<file path="config.mk">
export PLATFORM = asap7
export DESIGN_NAME = alu_arbiter
export DESIGN_NICKNAME = d
export VERILOG_FILES = /design/src/rtl/alu_arbiter.sv
export SDC_FILE = /design/constraint.sdc
export NUM_CORES = 1
export LEC_CHECK = 0
export BUFFER_PORTS_ARGS = -buffer_cell BUFx4_ASAP7_75t_R
export CORE_MARGIN = 2
export CORE_UTILIZATION = 56
export CORNER = TC
export CTS_CLUSTER_DIAMETER = 8
export DETAILED_ROUTE_END_ITERATION = 12
export HOLD_SLACK_MARGIN = 2.0
export PLACE_DENSITY = 0.84
export SYNTH_ARGS = -nofsm -noshare
export SYNTH_HDL_FRONTEND = slang
export SYNTH_SLANG_ARGS = --single-unit
export TNS_END_PERCENT = 20
</file>
<file path="constraint.sdc">
# times in ps, capacitances in fF
create_clock -name i_clk -period 636 [get_ports i_clk]
set_input_delay 95.4 -clock i_clk [delete_from_list [all_inputs] [get_ports i_clk]]
set_output_delay 95.4 -clock i_clk [all_outputs]
set_load 10 [all_outputs]
</file>
<file path="src/rtl/alu_arbiter.sv">
// Round-robin arbiter that shares one ALU among NUM_REQ requesters and returns results over valid/ready.
// Optional opcode check enabled by defining ALU_ARB_OPCHK_EN; otherwise o_rsp_err is tied to 0.

module alu #(
    parameter int unsigned NB_DATA = 8,
    parameter int unsigned NB_OP   = 6
) (
    input  logic [NB_DATA-1:0] a,
    input  logic [NB_DATA-1:0] b,
    input  logic [NB_OP-1:0]   op,
    output logic [NB_DATA-1:0] result
);
    localparam logic [NB_OP-1:0] OP_ADD = NB_OP'(6'b100000);
    localparam logic [NB_OP-1:0] OP_SUB = NB_OP'(6'b100010);
    localparam logic [NB_OP-1:0] OP_AND = NB_OP'(6'b100100);
    localparam logic [NB_OP-1:0] OP_OR  = NB_OP'(6'b100101);
    localparam logic [NB_OP-1:0] OP_XOR = NB_OP'(6'b100110);
    localparam logic [NB_OP-1:0] OP_SRA = NB_OP'(6'b000011);
    localparam logic [NB_OP-1:0] OP_SRL = NB_OP'(6'b000010);
    localparam logic [NB_OP-1:0] OP_NOR = NB_OP'(6'b100111);

    // Shift amount is the whole B operand; oversized shifts saturate to fill bits.
    always_comb begin
        result = '0;
        case (op)
            OP_ADD:  result = a + b;
            OP_SUB:  result = a - b;
            OP_AND:  result = a & b;
            OP_OR:   result = a | b;
            OP_XOR:  result = a ^ b;
            OP_NOR:  result = ~(a | b);
            OP_SRA:  result = NB_DATA'($signed(a) >>> b);
            OP_SRL:  result = a >> b;
            default: result = '0;
        endcase
    end
endmodule

module alu_arbiter #(
    parameter  int unsigned NUM_REQ = 4,
    parameter  int unsigned NB_DATA = 8,
    parameter  int unsigned NB_OP   = 6,
    localparam int unsigned NB_ID   = (NUM_REQ > 1) ? $clog2(NUM_REQ) : 1
) (
    input  logic                       i_clk,
    input  logic                       i_rst_n,
    input  logic [NUM_REQ-1:0]         i_req,
    input  logic [NUM_REQ*NB_DATA-1:0] i_data_a,
    input  logic [NUM_REQ*NB_DATA-1:0] i_data_b,
    input  logic [NUM_REQ*NB_OP-1:0]   i_op,
    output logic [NUM_REQ-1:0]         o_grant,
    output logic                       o_busy,
    input  logic                       i_rsp_ready,
    output logic                       o_rsp_valid,
    output logic [NB_DATA-1:0]         o_rsp_result,
    output logic [NB_ID-1:0]           o_rsp_id,
    output logic                       o_rsp_err
);
    typedef enum logic [1:0] {IDLE, EXEC, RESP} state_t;

    state_t             state;
    logic [NB_ID-1:0]   ptr;
    logic [NB_ID-1:0]   win;
    logic [NB_ID-1:0]   ptr_next;
    logic               found;
    logic [NB_DATA-1:0] a_q;
    logic [NB_DATA-1:0] b_q;
    logic [NB_OP-1:0]   op_q;
    logic [NB_ID-1:0]   id_q;
    logic [NB_DATA-1:0] alu_result;
    int unsigned        idx;

    logic [NB_DATA-1:0] a_arr  [NUM_REQ];
    logic [NB_DATA-1:0] b_arr  [NUM_REQ];
    logic [NB_OP-1:0]   op_arr [NUM_REQ];

    for (genvar k = 0; k < NUM_REQ; k++) begin : g_unpack
        assign a_arr[k]  = i_data_a[k*NB_DATA +: NB_DATA];
        assign b_arr[k]  = i_data_b[k*NB_DATA +: NB_DATA];
        assign op_arr[k] = i_op[k*NB_OP +: NB_OP];
    end

    // Scan downward so the last hit is the first requester at or after ptr.
    always_comb begin
        win   = ptr;
        found = 1'b0;
        idx   = 0;
        for (int i = int'(NUM_REQ) - 1; i >= 0; i--) begin
            idx = 32'(ptr) + 32'(i);
            if (idx >= NUM_REQ) idx = idx - NUM_REQ;
            if (i_req[NB_ID'(idx)]) begin
                win   = NB_ID'(idx);
                found = 1'b1;
            end
        end
    end

    assign ptr_next = (win == NB_ID'(NUM_REQ - 1)) ? '0 : win + 1'b1;

    // Grant is suppressed during reset so nothing is advertised as accepted.
    always_comb begin
        o_grant = '0;
        if (state == IDLE && i_rst_n && found) o_grant[win] = 1'b1;
    end

    alu #(.NB_DATA(NB_DATA), .NB_OP(NB_OP)) u_alu (
        .a      (a_q),
        .b      (b_q),
        .op     (op_q),
        .result (alu_result)
    );

    always_ff @(posedge i_clk) begin
        if (!i_rst_n) begin
            state        <= IDLE;
            ptr          <= '0;
            a_q          <= '0;
            b_q          <= '0;
            op_q         <= '0;
            id_q         <= '0;
            o_busy       <= 1'b0;
            o_rsp_valid  <= 1'b0;
            o_rsp_result <= '0;
            o_rsp_id     <= '0;
        end else begin
            case (state)
                IDLE: begin
                    if (found) begin
                        a_q    <= a_arr[win];
                        b_q    <= b_arr[win];
                        op_q   <= op_arr[win];
                        id_q   <= win;
                        ptr    <= ptr_next;
                        o_busy <= 1'b1;
                        state  <= EXEC;
                    end
                end
                EXEC: begin
                    o_rsp_result <= alu_result;
                    o_rsp_id     <= id_q;
                    o_rsp_valid  <= 1'b1;
                    state        <= RESP;
                end
                RESP: begin
                    if (i_rsp_ready) begin
                        o_rsp_valid <= 1'b0;
                        o_busy      <= 1'b0;
                        state       <= IDLE;
                    end
                end
                default: begin
                    o_busy      <= 1'b0;
                    o_rsp_valid <= 1'b0;
                    state       <= IDLE;
                end
            endcase
        end
    end

`ifdef ALU_ARB_OPCHK_EN
    logic op_known;

    assign op_known = op_q inside {NB_OP'(6'b100000), NB_OP'(6'b100010), NB_OP'(6'b100100),
                                   NB_OP'(6'b100101), NB_OP'(6'b100110), NB_OP'(6'b000011),
                                   NB_OP'(6'b000010), NB_OP'(6'b100111)};

    // Error flag travels with the result and holds through backpressure.
    always_ff @(posedge i_clk) begin
        if (!i_rst_n) begin
            o_rsp_err <= 1'b0;
        end else if (state == EXEC) begin
            o_rsp_err <= ~op_known;
        end
    end
`else
    assign o_rsp_err = 1'b0;
`endif

endmodule

</file>
==> results of run 1 <==
## registers in the layout (all words and copies together) (netlist names)
name,flops
state,2
op_q,6
o_rsp_id,2
a_q,8
o_busy,1
o_rsp_result,8
ptr,2
id_q,2
o_rsp_valid,1
b_q,8
## cells by family after synthesis
logic type,Yosys count
buffers and inverters,87
flip-flops,40
XOR/XNOR,12
other,1
adder cells (fa/ha/maj),7
AO/OA/AOI/OAI,186
AND/OR/NAND/NOR,184
## worst register-to-register path: stages (launching register included)
cell and delay, ps:
DFFHQNx1 88, INVx3 31, AND4x2 64, NOR2x1 22, XNOR2x2 32, FAx1 33
INVx1 29, OA211x2 38, AO21x1 23, OR3x1 31, MAJx2 32, OA211x2 36
OA21x2 25, OR3x1 28
## metal layers
| metal | GRT usage (%) | vias to the layer above | share of wire [%] |
|---|---|---|---|
| M6 | 0 | 0 | 0 |
| M4 | 8.08 | 47 | 21 |
| M5 | 2.01 | 0 | 2.4 |
| M3 | 15.7 | 494 | 43 |
| M2 | 17.7 | 2715 | 34 |
| M1 | - | 2050 | - |
| M7 | 0 | - | 0 |
## worst max path at each step
stage	to	slack, ps	from	cells after the start
floorplan	o_rsp_result[6]$_SDFFE_PN0P_	162	op_q[3]$_SDFFE_PN0P_	14
global placement	o_rsp_result[6]$_SDFFE_PN0P_	140	op_q[1]$_SDFFE_PN0P_	13
detailed placement	o_rsp_result[6]$_SDFFE_PN0P_	133	op_q[1]$_SDFFE_PN0P_	13
CTS	o_rsp_result[6]$_SDFFE_PN0P_	131	op_q[1]$_SDFFE_PN0P_	13
global route	o_rsp_result[6]$_SDFFE_PN0P_	113	op_q[1]$_SDFFE_PN0P_	13
finish	o_rsp_result[6]$_SDFFE_PN0P_	127	op_q[1]$_SDFFE_PN0P_	13
## power breakdown
part / leakage [nW] / total (mW) / internal (mW) / switching [mW]
clock: 1.51 / 0.0602 / 0.0314 / 0.0288
sequential: 9.06 / 0.118 / 0.0930 / 0.0246
combinational: 51.9 / 0.268 / 0.138 / 0.130
## final cells by class
class / count / area (um^2)
tap: 74 / 2.16
sequential: 40 / 11.7
fill: 525 / 31.6
clock inverter: 1 / 0.321
multi-input combinational: 389 / 41.7
inverter: 42 / 1.88
clock buffer: 7 / 1.01
timing repair buffer: 114 / 11.6
tie: 1 / 0.0437
## synth_stat cells, types with 6 or more instances
master,instances,area (um^2)
OA21x2,22,2.25
OR2x2,16,1.40
BUFx2,33,2.41
DFFHQNx1,40,11.7
OA211x2,45,5.25
AND2x2,46,4.02
AND4x1,9,0.919
AO21x1,58,5.07
MAJx2,6,0.787
NOR2x1,15,1.31
AND3x1,31,2.71
INVx1,40,1.75
BUFx6f,6,0.875
AOI21x1,7,0.816
AO32x1,7,0.816
NAND2x1,35,3.06
AO222x2,22,3.85
OR3x1,14,1.22
OAI21x1,6,0.700
## per-stage QoR
step	cell area, um^2	power (mW)
detailed placement	69.0	0.386
global route	70.4	0.460
finish	70.4	0.446
CTS	70.4	0.444
global placement	69.0	0.383
floorplan	59.3	0.354
## placed cells by master (no fill, tap or decap), types with 3 or more instances in the layout
| master | n |
|---|---|
| AND4x2 | 4 |
| AOI21x1 | 7 |
| BUFx2 | 5 |
| NOR2x1 | 15 |
| AO21x1 | 58 |
| MAJx2 | 6 |
| XOR2x2 | 5 |
| AO221x1 | 5 |
| AND2x2 | 46 |
| OAI21x1 | 6 |
| XNOR2x2 | 5 |
| AO32x1 | 7 |
| NAND2x1 | 35 |
| AND3x1 | 31 |
| INVx1 | 40 |
| OR2x2 | 16 |
| BUFx3 | 4 |
| DFFHQNx1 | 40 |
| BUFx4 | 110 |
| AND4x1 | 9 |
| OR4x1 | 3 |
| OA22x2 | 3 |
| AO222x2 | 22 |
| OA211x2 | 45 |
| OR3x1 | 14 |
| OA21x2 | 22 |
| OR5x1 | 3 |
==> results.cfg, run 1 <==
[critical_path]
critPathLaunchType = flop
reg2reg_setup_slack_ps = 127
cpMaxStageDelayCell = DFFHQNx1
ff2ff_path_depth = 13
max_stage_delay_ps = 88
setup.worst_path.class = reg -> reg
worstPathCellList = INVx3 > AND4x2 > NOR2x1 > XNOR2x2 > FAx1 > INVx1 > OA211x2 > AO21x1 > OR3x1 > MAJx2 > OA211x2 > OA21x2 > OR3x1
critPathBufInv = 2
critical_path.reg2reg.startpoint = op_q[1]$_SDFFE_PN0P_
path_delay_family = simple AND/OR/NAND/NOR gates
end_kind = flop
crit_path_max_fanout = 12
critPathArrivalTime_ps = 570
r2r_end = o_rsp_result[6]$_SDFFE_PN0P_
crit_required_ps = 696

[yosys]
synth_adder_area_share_pct = 1.67
synth_cell_type_count = 48
netlist_area_um2 = 59.3
avgSynthCellArea_um2 = 0.115
synth.net_count = 613
ys_dominant_reg_cell = DFFHQNx1
netlist_instances = 517
postSynthRegisterBits = 40
largest_family_of_logic_cells_by_synthesized_area = compound AO/OA/AOI/OAI gates
synthArstFlopShare_pct = 0
synth_compound_area_share_pct = 36.9
synth_simple_gate_area_share_pct = 28.5
yosys.area_share.xor_xnor_pct = 3.30
synth_seq_area_share_pct = 19.7
synthesis.yosys.warnings = 1

[routing]
drt-pass1-iter-count = 4
route.vias.total = 5306
via_per_inst = 7.94
ant_nets = 0
length_of_routed_m4_wiring_um = 333
route.detailed.wl_per_inst_um = 2.35
finalWirelength_um = 1570
wl_m2_um = 528
remaining_drc_errors = 0
wl_m3_um = 671
initial_drc_count = 198

[layout]
syn_to_final_growth_pct = 18.8
layout.core_utilization_pct = 69.0
layoutNonFillerInstCount = 668
insertedDiodeCount = 0
layout-drive-gt1-share_pct = 52.0
final_nets = 689

[min_path]
whs_path_depth = 3
holdCritStartpoint = i_rsp_ready
timing.hold.worst_endpoint = state[1]$_SDFFE_PN0P_
worstHoldPathType = in -> reg

[clock_network]
cts-resized-gates = 0
worst_skew_late_latency_ps = 58
tritoncts = built
cts.path.max_buffers = 2
total_number_of_clock_tree_sinks = 40
cts_buffer_count = 5
cts.htree.levels = 2
postCtsSetupBuffers = 0
root_buffer = BUFx2
holdBufCountCts = 0
path_clk_slew_ps = 44

[timing]
holdWs_ps = 62.7
timing_worst_slew_pin_value_ps = 256
fin_worst_skew_ps = 5.27
post-route-worst-setup-slack_ps = 127
rsz0062_at_grt = false
timing.final.crit_share_pct = 80.1
max_freq_mhz = 1960
layout_min_cycle_time_ps = 509
maxSlewHeadroom_pct = 19.9
setup-violations-final = 0
hold_viol = 0
fin_tns_setup_ps = 0
slew_violations = 0

[die]
core_area_um2 = 102
initial_utilization_pct = 58.1
dieHeight_um = 14.3
floorplan.die_area_um2 = 204
design.portCount = 112
die_w_um = 14.3
fp-row-count = 37

[global_route]
largest_net_degree_at_the_start_of_global_routing = 41
grt_util_all_layers_pct = 8.83
total_global_routing_overflow = 0
first_global_vias = 4763
grt_pass1_wl_um = 2420

[power]
power.density_cell_area_nw_per_um2 = 6340
irDropWorstVdd_mv = 2.52
p_leak_nw = 62.5

[placement]
buffer_ports.inserted = 110
placedCellCount = 660
pre_cts_slack_ps = 133
dp_hpwl_um = 1260
gpl.final_weighted_congestion = 0.617

[status]
outcome = complete, no violations

[flow_run]
max_cap_violations = 0
(Power assumes the default switching activity.)
==> inputs of run 2 (changes only) <==
--- a/config.mk
+++ b/config.mk
@@ -5,14 +5,15 @@
 export SDC_FILE = /design/constraint.sdc
 export NUM_CORES = 1
 export LEC_CHECK = 0
+export ABC_AREA = 1
 export BUFFER_PORTS_ARGS = -buffer_cell BUFx4_ASAP7_75t_R
 export CORE_MARGIN = 2
-export CORE_UTILIZATION = 56
+export CORE_UTILIZATION = 52
 export CORNER = TC
 export CTS_CLUSTER_DIAMETER = 8
 export DETAILED_ROUTE_END_ITERATION = 12
 export HOLD_SLACK_MARGIN = 2.0
-export PLACE_DENSITY = 0.84
+export PLACE_DENSITY = 0.8
 export SYNTH_ARGS = -nofsm -noshare
 export SYNTH_HDL_FRONTEND = slang
 export SYNTH_SLANG_ARGS = --single-unit
==> constraint.sdc (replaced) <==
# times in ps, capacitances in fF
create_clock -name i_clk -period 440 [get_ports i_clk]
set_input_delay 66 -clock i_clk [delete_from_list [all_inputs] [get_ports i_clk]]
set_output_delay 66 -clock i_clk [all_outputs]
set_load 10 [all_outputs]
==> results.cfg, run 2 <==
[routing]
route.vias.total = 6072
via_per_inst = 7.07
finalWirelength_um = 1760
ant_nets = 0
route.detailed.wl_per_inst_um = 2.05
remaining_drc_errors = 0
drt-pass1-iter-count = 3
initial_drc_count = 131

[timing]
setup-violations-final = 0
maxSlewHeadroom_pct = 24.6
post-route-worst-setup-slack_ps = 2.34
rsz0062_at_grt = true
fin_worst_skew_ps = 3.26
timing_worst_slew_pin_value_ps = 241
timing.final.crit_share_pct = 99.5
hold_viol = 0
slew_violations = 0
layout_min_cycle_time_ps = 438
max_freq_mhz = 2280

[global_route]
grt_pass1_wl_um = 2810
largest_net_degree_at_the_start_of_global_routing = 44
grt_util_all_layers_pct = 8.06
first_global_vias = 5678
total_global_routing_overflow = 0

[critical_path]
capturing_instance_or_port_of_the_critical_path = o_grant[2]
setup.worst_path.class = reg -> out
critPathLaunchType = flop
critPathArrivalTime_ps = 372
ff2ff_path_depth = 13
crit_required_ps = 374
critical_path.reg2reg.startpoint = ptr[0]$_SDFFE_PN0P_
r2r_end = a_q[6]$_SDFFE_PN0P_
reg2reg_setup_slack_ps = 42
end_kind = primary output
worst_setup_path_startpoint = ptr[0]$_SDFFE_PN0P_
crit_path_max_fanout = 5

[clock_network]
total_number_of_clock_tree_sinks = 40
cts.htree.levels = 2
path_clk_slew_ps = 24
tritoncts = built
worst_skew_late_latency_ps = 57
root_buffer = BUFx4
cts.path.max_buffers = 2
cts_buffer_count = 5
holdBufCountCts = 0

[die]
die_w_um = 16.0
core_area_um2 = 138
fp-row-count = 43
floorplan.die_area_um2 = 255
design.portCount = 112
initial_utilization_pct = 54.1
dieHeight_um = 16.0

[yosys]
synthTopCellsByCount = 103 x OAI21x1, 98 x AOI21x1, 71 x NOR2x1
ys_dominant_reg_cell = DFFHQNx1
netlist_instances = 678
synth_cell_type_count = 37
synth_seq_area_share_pct = 15.6
synth.top_cells.by_area = OAI21x1 16%, DFFHQNx1 16%, AOI21x1 15%, NOR2x1 8.3%, AO21x1 8.2%
avgSynthCellArea_um2 = 0.110
synth.most_common_cell = OAI21x1
synthArstFlopShare_pct = 0
synthesis.yosys.warnings = 1
netlist_area_um2 = 74.6
netlist.top_cell.by_area = OAI21x1
synth.net_count = 774
postSynthRegisterBits = 40
share_of_yosys_cell_area_claimed_by_the_top_area_cell_type_pct = 16.1

[layout]
biggestRegsByFlops = a_q x8, b_q x8, o_rsp_result x8
syn_to_final_growth_pct = 16.5
insertedDiodeCount = 0
layout-drive-gt1-share_pct = 27.6
stdcell_area_um2 = 87.0
final_common_cell = BUFx4
final_cell_mix = 113 x BUFx4, 103 x OAI21x1, 98 x AOI21x1
filler_cell_count = 745
final_nets = 868

[flow_run]
max_cap_violations = 0

[power]
power_total_mw = 1.58
p_leak_nw = 73.6
irDropWorstVdd_mv = 6.49
power.density_cell_area_nw_per_um2 = 18200

[placement]
dp_hpwl_um = 1450
post_dp_cell_area_um2 = 84.1
buffer_ports.inserted = 110
gpl.final_weighted_congestion = 0.610
pre_cts_slack_ps = 20.9

[min_path]
worstHoldPathType = in -> reg

[status]
outcome = complete, no violations
## run 2: cell count changes after synthesis, moves of 15 or more
cell / change
OA211x2: -41
AOI21x1: +91
OR2x2: -15
OAI21x1: +97
AO222x2: -22
AND2x2: -25
INVx1: +29
NOR2x1: +56
## run 2: per-stage QoR
stage / cells / hold slack [ps] / util [%] / TNS (ps)
2_1_floorplan: 678 / 51.4 / - / 0
3_3_place_gp: 836 / 52.7 / 61.0 / 0
3_5_place_dp: 836 / 53.3 / 61.0 / 0
4_1_cts: 851 / 36.2 / 62.3 / 0
5_1_grt: 859 / 36.6 / 63.0 / -29.9
6_report: 859 / 38.4 / 63.0 / 0
## run 2: area by class of cell
class	instances	area [um^2]	share of cell area, %
repair buffers	138	14.1	16.3
flip-flops and latches	40	11.7	13.4
well taps	86	2.51	2.88
tie cells	1	0.0437	0.0503
clock inverters	1	0.0729	0.0838
inverters	75	3.37	3.87
clock buffers	7	0.787	0.905
multi-input cells	511	54.3	62.5
## run 2: repair_timing
action | in CTS | in global routing
pin swaps | 3 | 8
setup buffers | 7 | 8
setup endpoints to repair | 4 | 4
gates cloned | 0 | 0
resized for setup | 6 | 9
endpoints found under the hold margin | 0 | 0
## run 2: kinds of logic (layout without fill, tap and decap cells)
group,Yosys count,in the layout,share of synthesized area (%)
compound gates,297,297,43.7
simple gates,206,206,26.8
buf+inv,126,221,12.0
flops,40,40,15.6
xor+xnor,7,7,1.54
fa+ha+maj,1,1,0.274
other cells,1,1,0.0586
## run 2: how the worst min path moves through the flow
stage,start,endpoint,cells after the start,slack (ps)
global route,i_rst_n,state[1]$_SDFFE_PN0P_,2,37
global placement,o_rsp_id[1]$_SDFFE_PN0P_,o_rsp_id[1]$_SDFFE_PN0P_,1,53
detailed placement,o_rsp_id[1]$_SDFFE_PN0P_,o_rsp_id[1]$_SDFFE_PN0P_,1,53
floorplan,o_rsp_id[1]$_SDFFE_PN0P_,o_rsp_id[1]$_SDFFE_PN0P_,1,51
CTS,i_rst_n,state[1]$_SDFFE_PN0P_,2,36
finish,i_rst_n,state[1]$_SDFFE_PN0P_,2,38
## run 2: worst max-delay path, cell delays in order (launching register included)
cell	delay, ps
DFFHQNx2	70
BUFx6f	27
NOR2x1	14
AO21x2	25
NOR2x1	19
AOI21x1	21
OAI21x1	24
AND3x4	34
NOR2x2	16
NOR2x1	15
AND2x2	26
BUFx6f	22
## run 2: per-layer routing
layer	wire, um	share of wire [%]	GRT usage, %	up-vias
M1	-	-	-	2460
M2	610	35	17.0	3185
M3	826	47	15.4	381
M4	291	17	5.75	46
M5	30	1.7	1.14	0
M6	0	0	0	0
M7	0	0	0	-
## run 2: where the power goes
group	leakage [nW]	internal, mW	total (mW)	switching (mW)
sequential	9.15	0.170	0.231	0.0602
combinational	63.4	0.476	1.28	0.803
clock	1.05	0.0333	0.0701	0.0369
